**config.mk**
```make
export PLATFORM = asap7
export DESIGN_NAME = mmio_uart_tx
export DESIGN_NICKNAME = d
export VERILOG_FILES = /design/src/rtl/mmio_uart_tx_pkg.sv /design/src/rtl/mmio_uart_tx_fifo.sv /design/src/rtl/mmio_uart_tx.sv
export SDC_FILE = /design/constraint.sdc
export NUM_CORES = 1
export LEC_CHECK = 0
export BUFFER_PORTS_ARGS = -buffer_cell BUFx2_ASAP7_75t_R
export CAP_MARGIN = 20
export CORE_MARGIN = 3
export CORE_UTILIZATION = 48
export CORNER = BC
export CTS_BUF_LIST = BUFx16f_ASAP7_75t_R
export CTS_CLUSTER_DIAMETER = 5
export DETAILED_ROUTE_END_ITERATION = 6
export PLACE_DENSITY_LB_ADDON = 0.15
export SYNTH_ARGS = -nofsm -noshare
export SYNTH_HDL_FRONTEND = slang
export SYNTH_SLANG_ARGS = --single-unit
```
**constraint.sdc**
```tcl
# times in ps, capacitances in fF
create_clock -name clk -period 709 [get_ports clk]
set_clock_uncertainty 20 [all_clocks]
set_input_delay 141.8 -clock clk [delete_from_list [all_inputs] [get_ports clk]]
set_output_delay 141.8 -clock clk [all_outputs]
set_load 1 [all_outputs]
```
**src/rtl/mmio_uart_tx_pkg.sv**
```systemverilog
`default_nettype none
// ============================================================================
//  Module      : mmio_uart_tx_pkg
//  Description : Shared types and register map for the MMIO UART transmitter.
//  Revision    : 1.0  initial release
// ============================================================================
package mmio_uart_tx_pkg;

    typedef enum logic [1:0] {
        S_IDLE  = 2'd0,
        S_START = 2'd1,
        S_DATA  = 2'd2,
        S_STOP  = 2'd3
    } uart_state_t;

    localparam logic [1:0] c_OFF_TXDATA  = 2'd0;
    localparam logic [1:0] c_OFF_STATUS  = 2'd1;
    localparam logic [1:0] c_OFF_BAUDDIV = 2'd2;
    localparam logic [1:0] c_OFF_CTRL    = 2'd3;

    localparam int c_ST_BUSY  = 0;
    localparam int c_ST_FULL  = 1;
    localparam int c_ST_EMPTY = 2;
    localparam int c_ST_OVF   = 3;

    // A divisor of zero would stall the serialiser; treat it as one clock per bit.
    function automatic logic [15:0] eff_div(input logic [15:0] div);
        return (div == 16'd0) ? 16'd1 : div;
    endfunction

endpackage
`default_nettype wire

```
**src/rtl/mmio_uart_tx_fifo.sv**
```systemverilog
`default_nettype none
// ============================================================================
//  Module      : mmio_uart_tx_fifo
//  Description : Synchronous FIFO; a pop frees a slot for a same-cycle push.
//  Revision    : 1.0  initial release
// ============================================================================
module mmio_uart_tx_fifo #(
    parameter int WIDTH = 8,
    parameter int DEPTH = 8
) (
    input  logic                         clk,
    input  logic                         rst,
    input  logic                         i_push,
    input  logic [WIDTH-1:0]             i_din,
    input  logic                         i_pop,
    output logic [WIDTH-1:0]             o_dout,
    output logic                         o_full,
    output logic                         o_empty,
    output logic [$clog2(DEPTH+1)-1:0]   o_count
);

    localparam int AW = $clog2(DEPTH);
    localparam int CW = $clog2(DEPTH + 1);

    logic [WIDTH-1:0] r_mem [DEPTH];
    logic [AW-1:0]    r_wptr;
    logic [AW-1:0]    r_rptr;
    logic [CW-1:0]    r_count;
    logic             w_do_pop;
    logic             w_do_push;

    assign o_full    = (r_count == CW'(DEPTH));
    assign o_empty   = (r_count == '0);
    assign o_count   = r_count;
    assign o_dout    = r_mem[r_rptr];
    assign w_do_pop  = i_pop & ~o_empty;
    assign w_do_push = i_push & (~o_full | w_do_pop);

    always_ff @(posedge clk or posedge rst) begin
        if (rst) begin
            r_wptr  <= '0;
            r_rptr  <= '0;
            r_count <= '0;
        end else begin
            if (w_do_push) r_wptr <= r_wptr + 1'b1;
            if (w_do_pop)  r_rptr <= r_rptr + 1'b1;
            case ({w_do_push, w_do_pop})
                2'b10:   r_count <= r_count + 1'b1;
                2'b01:   r_count <= r_count - 1'b1;
                default: r_count <= r_count;
            endcase
        end
    end

    always_ff @(posedge clk) begin
        if (w_do_push) r_mem[r_wptr] <= i_din;
    end

endmodule
`default_nettype wire

```
**src/rtl/mmio_uart_tx.sv**
```systemverilog
`default_nettype none
// ============================================================================
//  Module      : mmio_uart_tx
//  Description : Memory-mapped 8N1 UART transmitter with TX FIFO and baud divisor.
//  Revision    : 1.0  initial release
// ============================================================================
module mmio_uart_tx
    import mmio_uart_tx_pkg::*;
#(
    parameter logic [31:0] BASE_ADDR   = 32'hFFFF_0000,
    parameter int          FIFO_DEPTH  = 8,
    parameter logic [15:0] DEFAULT_DIV = 16'd434
) (
    input  logic        clk,
    input  logic        rst,
    input  logic [31:0] address,
    input  logic [31:0] wdata,
    input  logic        we,
    output logic [31:0] rdata,
    output logic        sel,
    output logic        tx,
    output logic        irq
);

    localparam int CW = $clog2(FIFO_DEPTH + 1);

    logic [1:0]    w_off;
    logic          w_wr;
    logic          w_push;
    logic          w_pop;
    logic [7:0]    w_dout;
    logic          w_full;
    logic          w_empty;
    logic [CW-1:0] w_count;
    logic          w_busy;
    logic          w_bit_end;
    logic [15:0]   w_div_m1;
    logic          w_unused;

    logic [15:0]   r_baud;
    logic          r_ien;
    logic          r_ovf;
    uart_state_t   r_state;
    logic [15:0]   r_cnt;
    logic [2:0]    r_bit;
    logic [7:0]    r_shift;
    logic          r_tx;

    assign sel       = (address[31:4] == BASE_ADDR[31:4]);
    assign w_off     = address[3:2];
    assign w_wr      = sel & we;
    assign w_push    = w_wr & (w_off == c_OFF_TXDATA);
    assign w_busy    = (r_state != S_IDLE);
    assign w_bit_end = (r_cnt == 16'd0);
    assign w_div_m1  = eff_div(r_baud) - 16'd1;
    // The FIFO is drained from IDLE, and at the end of a stop bit so frames abut.
    assign w_pop     = ~w_empty & ((r_state == S_IDLE) | ((r_state == S_STOP) & w_bit_end));
    assign tx        = r_tx;
    assign irq       = r_ien & w_empty & ~w_busy;
    assign w_unused  = &{1'b0, address[1:0], wdata[31:16]};

    mmio_uart_tx_fifo #(
        .WIDTH (8),
        .DEPTH (FIFO_DEPTH)
    ) u_fifo (
        .clk     (clk),
        .rst     (rst),
        .i_push  (w_push),
        .i_din   (wdata[7:0]),
        .i_pop   (w_pop),
        .o_dout  (w_dout),
        .o_full  (w_full),
        .o_empty (w_empty),
        .o_count (w_count)
    );

    always_ff @(posedge clk or posedge rst) begin
        if (rst) begin
            r_baud <= DEFAULT_DIV;
            r_ien  <= 1'b0;
            r_ovf  <= 1'b0;
        end else begin
            if (w_wr && w_off == c_OFF_BAUDDIV) r_baud <= wdata[15:0];
            if (w_wr && w_off == c_OFF_CTRL)    r_ien  <= wdata[0];
            if (w_wr && w_off == c_OFF_STATUS && wdata[c_ST_OVF])
                r_ovf <= 1'b0;
            else if (w_push && w_full && !w_pop)
                r_ovf <= 1'b1;
        end
    end

    always_ff @(posedge clk or posedge rst) begin
        if (rst) begin
            r_state <= S_IDLE;
            r_cnt   <= 16'd0;
            r_bit   <= 3'd0;
            r_shift <= 8'd0;
            r_tx    <= 1'b1;
        end else begin
            case (r_state)
                S_IDLE: begin
                    if (!w_empty) begin
                        r_state <= S_START;
                        r_shift <= w_dout;
                        r_tx    <= 1'b0;
                        r_cnt   <= w_div_m1;
                    end
                end
                S_START: begin
                    if (w_bit_end) begin
                        r_state <= S_DATA;
                        r_tx    <= r_shift[0];
                        r_shift <= {1'b0, r_shift[7:1]};
                        r_bit   <= 3'd0;
                        r_cnt   <= w_div_m1;
                    end else begin
                        r_cnt <= r_cnt - 16'd1;
                    end
                end
                S_DATA: begin
                    if (w_bit_end) begin
                        r_cnt <= w_div_m1;
                        if (r_bit == 3'd7) begin
                            r_state <= S_STOP;
                            r_tx    <= 1'b1;
                        end else begin
                            r_tx    <= r_shift[0];
                            r_shift <= {1'b0, r_shift[7:1]};
                            r_bit   <= r_bit + 3'd1;
                        end
                    end else begin
                        r_cnt <= r_cnt - 16'd1;
                    end
                end
                S_STOP: begin
                    if (w_bit_end) begin
                        r_cnt <= w_div_m1;
                        if (!w_empty) begin
                            r_state <= S_START;
                            r_shift <= w_dout;
                            r_tx    <= 1'b0;
                        end else begin
                            r_state <= S_IDLE;
                            r_tx    <= 1'b1;
                        end
                    end else begin
                        r_cnt <= r_cnt - 16'd1;
                    end
                end
                default: begin
                    r_state <= S_IDLE;
                    r_tx    <= 1'b1;
                end
            endcase
        end
    end

    always_comb begin
        rdata = 32'd0;
        if (sel) begin
            case (w_off)
                c_OFF_STATUS: begin
                    rdata[c_ST_BUSY]  = w_busy;
                    rdata[c_ST_FULL]  = w_full;
                    rdata[c_ST_EMPTY] = w_empty;
                    rdata[c_ST_OVF]   = r_ovf;
                    rdata[7:4]        = 4'(w_count);
                end
                c_OFF_BAUDDIV: rdata[15:0] = r_baud;
                c_OFF_CTRL:    rdata[0]    = r_ien;
                default:       rdata       = 32'd0;
            endcase
        end
    end

endmodule
`default_nettype wire

```
==> summary.txt, run 1 <==
Outcome
  – Status: completed

Clock network
  – H-tree Lvls: 4
  – Post_cts resized: 0
  – Worst-Skew Late Latency: 54 ps
  – Clk sinks: 122
  – CTS root buf: BUFx16f
  – Post-CTS Setup Bufs: 0
  – # hold bufs at CTS: 0
  – Clk buf depth: 2
  – TritonCTS clock tree: built
  – Reg clk slew, reported paths: just over 9 ps
  – TritonCTS Buffers: 17

Finish
  – Number of fill cells: approximately 1100
  – Layout cell share with drive strength beyond 1: approximately 34%
  – Ant diodes: 0
  – Finished Cell Area: 119 um^2
  – Layout area overhead: 11.0%
  – Final Non-Filler Cells: roughly 1000
  – Final net count: 976

Drt
  – Post-DRT Antenna Nets: 0
  – Pre-Repair DR Iteration Count: 4
  – M2 WL: approximately 880 um
  – Initial DRC Count: between 150 and 200
  – DR WL/cell: between 2 and 2.5 um
  – Max Used Layer: M7
  – M3 WL: between 1000 and 1500 um
  – DR vias/cell: about 7.5
  – Routed wire length: 2380 um
  – Via count: about 7700
  – DRC viols: 0
  – M4 Wirelength: around 230 um

Floorplanning
  – Initial Util: around half
  – Die Footprint: ~440 um^2
  – Row cnt: 54
  – # IOs: around 100
  – Chip width: around 21 um
  – Core area: about 220 um^2
  – Die Span Y: 21.0 um

Setup path
  – Kind of critical path: primary input to output pin
  – Worst Path Arrival: 333 ps
  – Critical path capture point type: output pin
  – Worst endpoint required time: ~550 ps
  – Max FO, Critical Path: 8
  – Worst setup SP type: primary input

Synth
  – Synth cell types: 43
  – Primary FF master, synth: DFFHQNx1
  – Flops & latches, synth: between 100 and 150
  – Cells after synthesis: 826
  – Synth warn: 1
  – Synth area leader: DFFASRHQNx1
  – Largest cells by area after synthesis: DFFASRHQNx1 20%, DFFHQNx1 17%, NAND2x1 10%
  – Synthesized area: about 110 um^2
  – Synth async-reset ratio: about 48%
  – Sequential area share after synthesis: between 30% and 40%
  – Commonest cells in the netlist: 129 x NAND2x1, 104 x OA21x2, 71 x INVx1, 64 x DFFHQNx1, 58 x DFFASRHQNx1
  – Count leader, synth: NAND2x1
  – Syn avg cell area: 0.130 um^2
  – Synth top area share: between 20% and 30%

STA
  – Max Transition Viols Final: 0
  – Fin. Hold Viols: 0
  – Hold WS: roughly 19 ps
  – Worst Tran Pin Value: around 240 ps
  – Setup TNS: 0 ps
  – Final Setup Violations: 0
  – Max Clk Rate: 2020 MHz
  – Tmin final: just under 500 ps
  – Relative slew slack: a little under a quarter
  – RSZ-0062 raised after global routing: false
  – Final period util: 69.7%

Power
  – Leak: around 0.080 uW
  – Worst VDD drop: about 0.0029 V
  – PwrDens: approximately 5500 mW/mm^2

Global routing
  – Largest net degree at the start of global routing: 59
  – First-pass GRT wire length: approximately 3700 um
  – Grt total ovfl: 0
  – Total GRT Usage: roughly 6.5%
  – Vias in the first global route: roughly 7000

Worst hold path
  – Hold WC Path Type: flip-flop to flip-flop

Placed design
  – Final GP Congestion: ~0.58
  – DP HPWL: approximately 1700 um
  – Placed Cells incl. Taps: approximately 1000
  – Placed cell area: 112 um^2
  – IO buf count: 67

Run
  – Max-cap violations: 0
==> critical path, stage by stage <==
cell and delay (ps):
BUFx2 11, AND4x1 22, AND5x1 30, AND3x1 31, NAND2x1 14, INVx1 22
NAND2x1 29, NOR2x1 12, BUFx2 16
==> placed cells by master, fill, tap and decap left out, types with 2 or more instances in the layout <==
master,instances
AND2x2,34
AND3x1,31
AND4x1,17
AND5x1,7
AO21x1,34
AO221x1,5
AO32x1,3
AOI211x1,3
AOI21x1,9
AOI221x1,2
AOI22x1,2
BUFx16f,20
BUFx2,67
DFFASRHQNx1,58
DFFHQNx1,64
INVx1,70
INVx2,2
INVx3,2
INVx5,5
NAND2x1,129
NAND3x1,3
NOR2x1,19
NOR3x1,2
OA211x2,39
OA21x2,104
OA31x2,2
OAI21x1,13
OAI22x1,8
OR2x2,8
OR3x1,34
OR4x1,14
OR5x1,9
TIEHIx1,58
TIELOx1,16
XNOR2x2,15
==> metrics by stage <==
stage | utilization (%) | total power [uW] | setup slack, ps
after floorplan | - | 253 | 254
final | 54.9 | 661 | 215
after global routing | 54.9 | 673 | 207
after CTS | 54.9 | 662 | 215
after detailed placement | 51.4 | 259 | 215
after global placement | 51.4 | 259 | 218
==> final timing paths <==
check / cells past startpoint / slack, ps / endpoint / startpoint
setup / recovery: 9 / 215 / rdata[14] / address[19]
hold / removal: 1 / 19 / r_cnt[3] / r_cnt[3]
setup reg to reg: 6 / 370 / r_cnt[15] / r_cnt[0]
hold reg to reg: 1 / 19 / r_cnt[3] / r_cnt[3]
max in group asynchronous: 2 / 452 / r_baud[5] / rst
min in group asynchronous: 2 / 109 / r_shift[5] / rst
==> sequential cells by signal, indices dropped and copies added (netlist names) <==
name            count
r_baud             16
u_fifo.r_rptr       3
u_fifo.o_count      4
tx                  1
r_ien               1
r_shift             8
u_fifo.r_mem       64
u_fifo.r_wptr       3
r_state             2
r_bit               3
r_ovf               1
r_cnt              16
==> area by class of cell <==
type / instances / area (um^2) / share of cell area [%]
clock buffers: 20 / 6.42 / 5.38
clock inverters: 10 / 1.15 / 0.965
inverters: 71 / 3.12 / 2.61
multi-input cells: 554 / 56.6 / 47.5
flip-flops and latches: 122 / 40.6 / 34.1
well taps: 108 / 3.15 / 2.64
tie cells: 74 / 3.24 / 2.71
repair buffers: 68 / 4.97 / 4.17
==> where the power goes <==
part	switching (uW)	leakage, uW	total, uW	internal (uW)
logic	13.8	0.0574	20.1	6.32
registers	0.0000474	0.0151	233	233
clock network	140	0.00725	407	267
total	154	0.0797	661	507
==> logic make-up after synthesis <==
family	share of synthesized area (%)
AND/OR/NAND/NOR	26.9
adder cells (fa/ha/maj)	0.190
XOR/XNOR	2.39
other	0.0814
buffers and inverters	9.44
AO/OA/AOI/OAI	23.2
flip-flops	37.8
==> metal layers <==
metal,up-vias,global-route usage (%)
M3,421,13.1
M4,95,2.51
M2,4251,14.1
M6,2,0
M7,-,0
M5,2,1.91
M1,2911,-
No activity file was read; power rests on OpenSTA's default activity.
==> run 2: changes to the inputs <==
--- a/config.mk
+++ b/config.mk
@@ -5,6 +5,7 @@
 export SDC_FILE = /design/constraint.sdc
 export NUM_CORES = 1
 export LEC_CHECK = 0
+export ABC_AREA = 1
 export BUFFER_PORTS_ARGS = -buffer_cell BUFx2_ASAP7_75t_R
 export CAP_MARGIN = 20
 export CORE_MARGIN = 3
==> constraint.sdc (replaced) <==
# times in ps, capacitances in fF
create_clock -name clk -period 500 [get_ports clk]
set_clock_uncertainty 20 [all_clocks]
set_input_delay 100 -clock clk [delete_from_list [all_inputs] [get_ports clk]]
set_output_delay 100 -clock clk [all_outputs]
set_load 1 [all_outputs]
==> summary.txt, run 2 <==
Outcome
  – Status: completed

Drt
  – Post-DRT Antenna Nets: 0
  – M3 WL: about 1000 um
  – Routed wire length: approximately 2300 um
  – M2 WL: just under 900 um
  – M4 Wirelength: 187 um
  – Via count: 7430
  – DR vias/cell: about 6.8
  – DRC viols: 0
  – DR WL/cell: around 2.1 um
  – Initial DRC Count: approximately 100
  – Pre-Repair DR Iteration Count: 4

STA
  – RSZ-0062 raised after global routing: false
  – Final Setup Violations: 0
  – Max Transition Viols Final: 0
  – Tmin final: around 370 ps
  – Setup TNS: 0 ps
  – Final period util: between 70% and 80%
  – Worst Tran Pin Value: between 200 and 250 ps
  – Max Clk Rate: about 2700 MHz
  – Relative slew slack: between 30% and 40%
  – Hold WS: roughly 19 ps
  – Fin. Hold Viols: 0

Setup path
  – Worst setup SP type: flip-flop
  – Worst Path Arrival: roughly 250 ps
  – R2R setup slack: between 150 and 200 ps
  – Critical path capture point type: output pin
  – Max FO, Critical Path: 14
  – Worst endpoint required time: 380 ps
  – Kind of critical path: flip-flop to output pin

Finish
  – Multi-input logic area: 58.1 um^2
  – Sequential cell area: between 40 and 50 um^2
  – Number of fill cells: 1202
  – Layout cell share with drive strength beyond 1: about a quarter
  – Final Non-Filler Cells: 1096
  – Largest register by flop count: u_fifo.r_mem
  – Ant diodes: 0
  – Most frequent cells in the layout: 136 x INVx1, 133 x OAI21x1, 69 x OA21x2
  – Commonest non-fill, non-tap cell in the layout: INVx1
  – Final net count: approximately 1000
  – Regs by FF count: u_fifo.r_mem (64), r_baud (16), r_cnt (16)
  – Max reg flops: 64
  – Layout area overhead: 13.8%

Power
  – Worst VDD drop: roughly 0.0045 V
  – Int Pwr: between 600 and 700 uW
  – Logic pwr share: under 10%
  – PwrDens: approximately 7600 mW/mm^2
  – Net switching power: 270 uW
  – Sw Ratio: between 20% and 30%
  – Reg power frac: 32.5%
  – Clock share of power: between 50% and 60%
  – Overall power: around 940 uW
  – Leak: about 0.078 uW

Synth
  – Primary FF master, synth: DFFHQNx1
  – Commonest cells in the netlist: 136 x INVx1, 133 x OAI21x1, 69 x OA21x2, 64 x DFFHQNx1, 62 x NAND2x1
  – Synth async-reset ratio: a little under half
  – Synth top area share: between 20% and 30%
  – Sequential area share after synthesis: ~37%
  – Largest cells by area after synthesis: DFFASRHQNx1 20%, DFFHQNx1 17%, OAI21x1 14%
  – Syn avg cell area: 0.126 um^2
  – Count leader, synth: INVx1
  – Synth area leader: DFFASRHQNx1
  – Synthesized area: approximately 110 um^2
  – Synth cell types: 37
  – Flops & latches, synth: between 100 and 150
  – Cells after synthesis: roughly 860
  – Synth warn: 1

Clock network
  – TritonCTS Buffers: 17
  – Post-CTS Setup Bufs: 0
  – H-tree Lvls: 4
  – Clk buf depth: 2
  – Worst-Skew Late Latency: 50 ps
  – TritonCTS clock tree: built
  – Reg clk slew, reported paths: around 11 ps
  – Post_cts resized: 0
  – Clk sinks: around 120
  – # hold bufs at CTS: 0
  – CTS root buf: BUFx16f

Floorplanning
  – Chip width: between 20 and 25 um
  – Row cnt: 54
  – Initial Util: approximately half
  – # IOs: just over 100
  – Die Footprint: approximately 440 um^2
  – Die Span Y: roughly 21 um
  – Core area: 219 um^2

Global routing
  – First-pass GRT wire length: ~3500 um
  – Largest net degree at the start of global routing: slightly below 60
  – Vias in the first global route: approximately 6700
  – Grt total ovfl: 0
  – Total GRT Usage: 6.30%

Placed design
  – Placed Cells incl. Taps: roughly 1100
  – IO buf count: 67
  – DP HPWL: between 1500 and 2000 um
  – Final GP Congestion: 0.544

Worst hold path
  – Hold WC Path Type: flip-flop to flip-flop

Run
  – Max-cap violations: 0
run 2: worst max-delay path, stage by stage (launching register included):
cell	delay, ps
DFFASRHQNx1	51
AND3x1	26
NAND2x1	25
NOR2x1	49
AND2x2	31
BUFx2	14
run 2: stage by stage:
step / area, um^2 / util, % / worst slack (ps)
after global placement: 117 / 53.3 / 116
after detailed placement: 117 / 53.3 / 114
after floorplan: 112 / - / 164
after CTS: 124 / 56.6 / 125
after global routing: 124 / 56.6 / 119
final: 124 / 56.6 / 131
run 2: cells by family (layout without fill, tap and decap cells):
group,Yosys count,after routing,synth area share [%]
compound gates,303,303,30.3
simple gates,227,227,20.1
buf+inv,190,243,9.30
flops,122,122,37.3
xor+xnor,18,18,2.65
other cells,2,74,0.0803
fa+ha+maj,1,1,0.187
run 2: area by class of cell:
type / instances / area share (%)
clock buffers: 17 / 4.40
clock inverters: 15 / 1.54
inverters: 139 / 5.00
multi-input cells: 549 / 46.8
flip-flops and latches: 122 / 32.8
well taps: 108 / 2.54
tie cells: 74 / 2.61
repair buffers: 72 / 4.29
run 2: final timing paths:
path,startpoint,endpoint,cells past startpoint
worst min register to register,r_ovf,r_ovf,1
worst min-delay path,r_ovf,r_ovf,1
max in group asynchronous,rst,r_baud[1],2
worst max register to register,r_cnt[3],u_fifo.r_mem[4][5],12
worst max-delay path,u_fifo.o_count[0],irq,5
min in group asynchronous,rst,r_bit[0],2
run 2: layer usage:
metal	up-vias	track usage (%)	part of all wire, %
M7	-	0	0
M6	0	0	0
M5	4	2.89	7.0
M4	109	2.06	8.2
M3	329	11.7	46
M2	4021	14.2	39
M1	2967	-	-
run 2: power by group through the flow:
stage	clock network, uW	registers [uW]	logic, uW
after CTS	547	306	89.3
final	543	305	89.7
after global routing	561	305	94.5
after global placement	0	313	89.0
after floorplan	0	312	76.8
after detailed placement	0	313	89.2
==> run 3: changes to the inputs <==
==> constraint.sdc (replaced) <==
# times in ps, capacitances in fF
create_clock -name clk -period 340 [get_ports clk]
set_clock_uncertainty 20 [all_clocks]
set_input_delay 68 -clock clk [delete_from_list [all_inputs] [get_ports clk]]
set_output_delay 68 -clock clk [all_outputs]
set_load 1 [all_outputs]
==> summary.txt, run 3 (synthesis results as in run 2) <==
STA
  – Tmin final: 321 ps
  – Final period util: 94.3%
  – Relative slew slack: a little over half
  – Max Clk Rate: ~3100 MHz
  – Fin. Hold Viols: 0
  – Hold WS: around 17 ps
  – RSZ-0062 raised after global routing: false
  – Setup TNS: 0 ps
  – Worst Tran Pin Value: 151 ps
  – Final Setup Violations: 0
  – Max Transition Viols Final: 0

Run
  – Max-cap violations: 0

Setup path
  – Max FO, Critical Path: 10
  – Worst setup SP type: flip-flop
  – FF-to-FF Start: r_cnt[3]
  – Worst endpoint required time: ~250 ps
  – Worst Path Arrival: 233 ps
  – Critical Path Max Stage Delay: 51 ps
  – CP Launch Point: u_fifo.o_count[0]
  – CP top delay family: simple AND/OR/NAND/NOR gates
  – Critical Path, Cell by Cell: AND3x1 -> NAND2x1 -> NOR2x1 -> AND2x2 -> BUFx2
  – Slowest cell on crit path: DFFASRHQNx1
  – Crit path depth: 5
  – Critical path capture point type: output pin
  – WP buf/inv: 1
  – R2R depth: 12
  – Kind of critical path: flip-flop to output pin

Finish
  – Layout area overhead: 14.7%
  – Regs by FF count: u_fifo.r_mem (64), r_baud (16), r_cnt (16)
  – Most frequent cells in the layout: 135 x INVx1, 133 x OAI21x1, 69 x OA21x2
  – Largest register by flop count: u_fifo.r_mem
  – Layout cell share with drive strength beyond 1: around 25%
  – Commonest non-fill, non-tap cell in the layout: INVx1
  – Ant diodes: 0
  – Max reg flops: between 60 and 70
  – Final net count: around 1100
  – Number of fill cells: 1206
  – Sequential cell area: 40.6 um^2
  – Multi-input logic area: a little under 60 um^2

Power
  – PwrDens: around 11000 mW/mm^2
  – Worst VDD drop: 0.00637 V
  – Overall power: 1380 uW
  – Leak: ~0.08 uW

Global routing
  – Largest net degree at the start of global routing: 42
  – Vias in the first global route: 6855
  – Total GRT Usage: ~6.3%
  – Grt total ovfl: 0
  – First-pass GRT wire length: approximately 3500 um

Floorplanning
  – Chip width: 21.1 um
  – Die Span Y: 21.1 um
  – Row cnt: 54
  – Initial Util: 49.8%
  – # IOs: between 100 and 150
  – Core area: between 200 and 250 um^2
  – Die Footprint: approximately 440 um^2

Clock network
  – Worst-Skew Late Latency: ~50 ps
  – Clk sinks: 122
  – Reg clk slew, reported paths: about 11 ps
  – TritonCTS clock tree: built
  – CTS root buf: BUFx16f
  – Clk buf depth: 2
  – # hold bufs at CTS: 0
  – TritonCTS Buffers: 17
  – Post-CTS Setup Bufs: 0
  – H-tree Lvls: 4
  – Post_cts resized: 0

Drt
  – M4 Wirelength: 180 um
  – M2 WL: around 910 um
  – DR WL/cell: around 2.1 um
  – Via count: around 7700
  – Initial DRC Count: 179
  – DRC viols: 0
  – Routed wire length: around 2300 um
  – Post-DRT Antenna Nets: 0
  – Pre-Repair DR Iteration Count: 3
  – M3 WL: ~1100 um
  – DR vias/cell: about 6.9

Outcome
  – Status: completed

Placed design
  – DP HPWL: 1720 um
  – IO buf count: 67
  – Final GP Congestion: roughly 0.54

Worst hold path
  – HP Start: wdata[2]
  – Worst Hold Depth: 2
  – Hold WC Path Type: primary input to flip-flop
-- run 3: cell count changes in the layout (fill, tap and decap cells not counted) --
| cell | previous run | this run |
|---|---|---|
| INVx5 | 7 | 5 |
| BUFx3 | 5 | 14 |
| INVx3 | 1 | 2 |
| BUFx6f | 0 | 3 |
| INVx1 | 136 | 135 |
| INVx6 | 3 | 5 |
| INVx2 | 3 | 4 |
| CKINVDCx6p67 | 1 | 0 |
-- run 3: path summary, 6_finish.rpt --
kind | to | slack [ps]
worst max-delay path | irq | 19
worst min-delay path | u_fifo.r_mem[3][2] | 17
worst max register to register | u_fifo.r_mem[0][7] | 20
worst min register to register | r_ovf | 18
max in group asynchronous | r_ovf | 191
min in group asynchronous | r_bit[0] | 32
-- run 3: power by group --
| part | internal (uW) | switching, uW |
|---|---|---|
| clock | 487 | 308 |
| sequential | 443 | 6.08 |
| combinational | 51.9 | 80.4 |
| total | 982 | 394 |
-- run 3: area by class of cell --
class                           instances  area share (%)
Multi-Input combinational cell        549            46.5
Sequential cell                       122            32.5
Timing Repair Buffer                   84            5.24
Inverter                              139            4.96
Clock buffer                           17            4.36
Tie cell                               74            2.59
Tap cell                              108            2.52
Clock inverter                         15            1.34
-- run 3: metrics by stage --
step                cell area (um^2)  utilization [%]  instances  setup WS, ps
floorplan                        112                -        935          41.8
global placement                 118             53.8       1076          32.6
detailed placement               118             53.8       1076          32.1
CTS                              125             57.1       1108          17.4
global route                     125             57.1       1108          12.4
finish                           125             57.1       1108          19.3
-- run 3: layer usage --
layer / track usage (%) / up-vias
M1: - / 2991
M2: 14.4 / 4206
M3: 11.9 / 344
M4: 2.08 / 120
M5: 2.58 / 4
M6: 0 / 0
M7: 0 / -
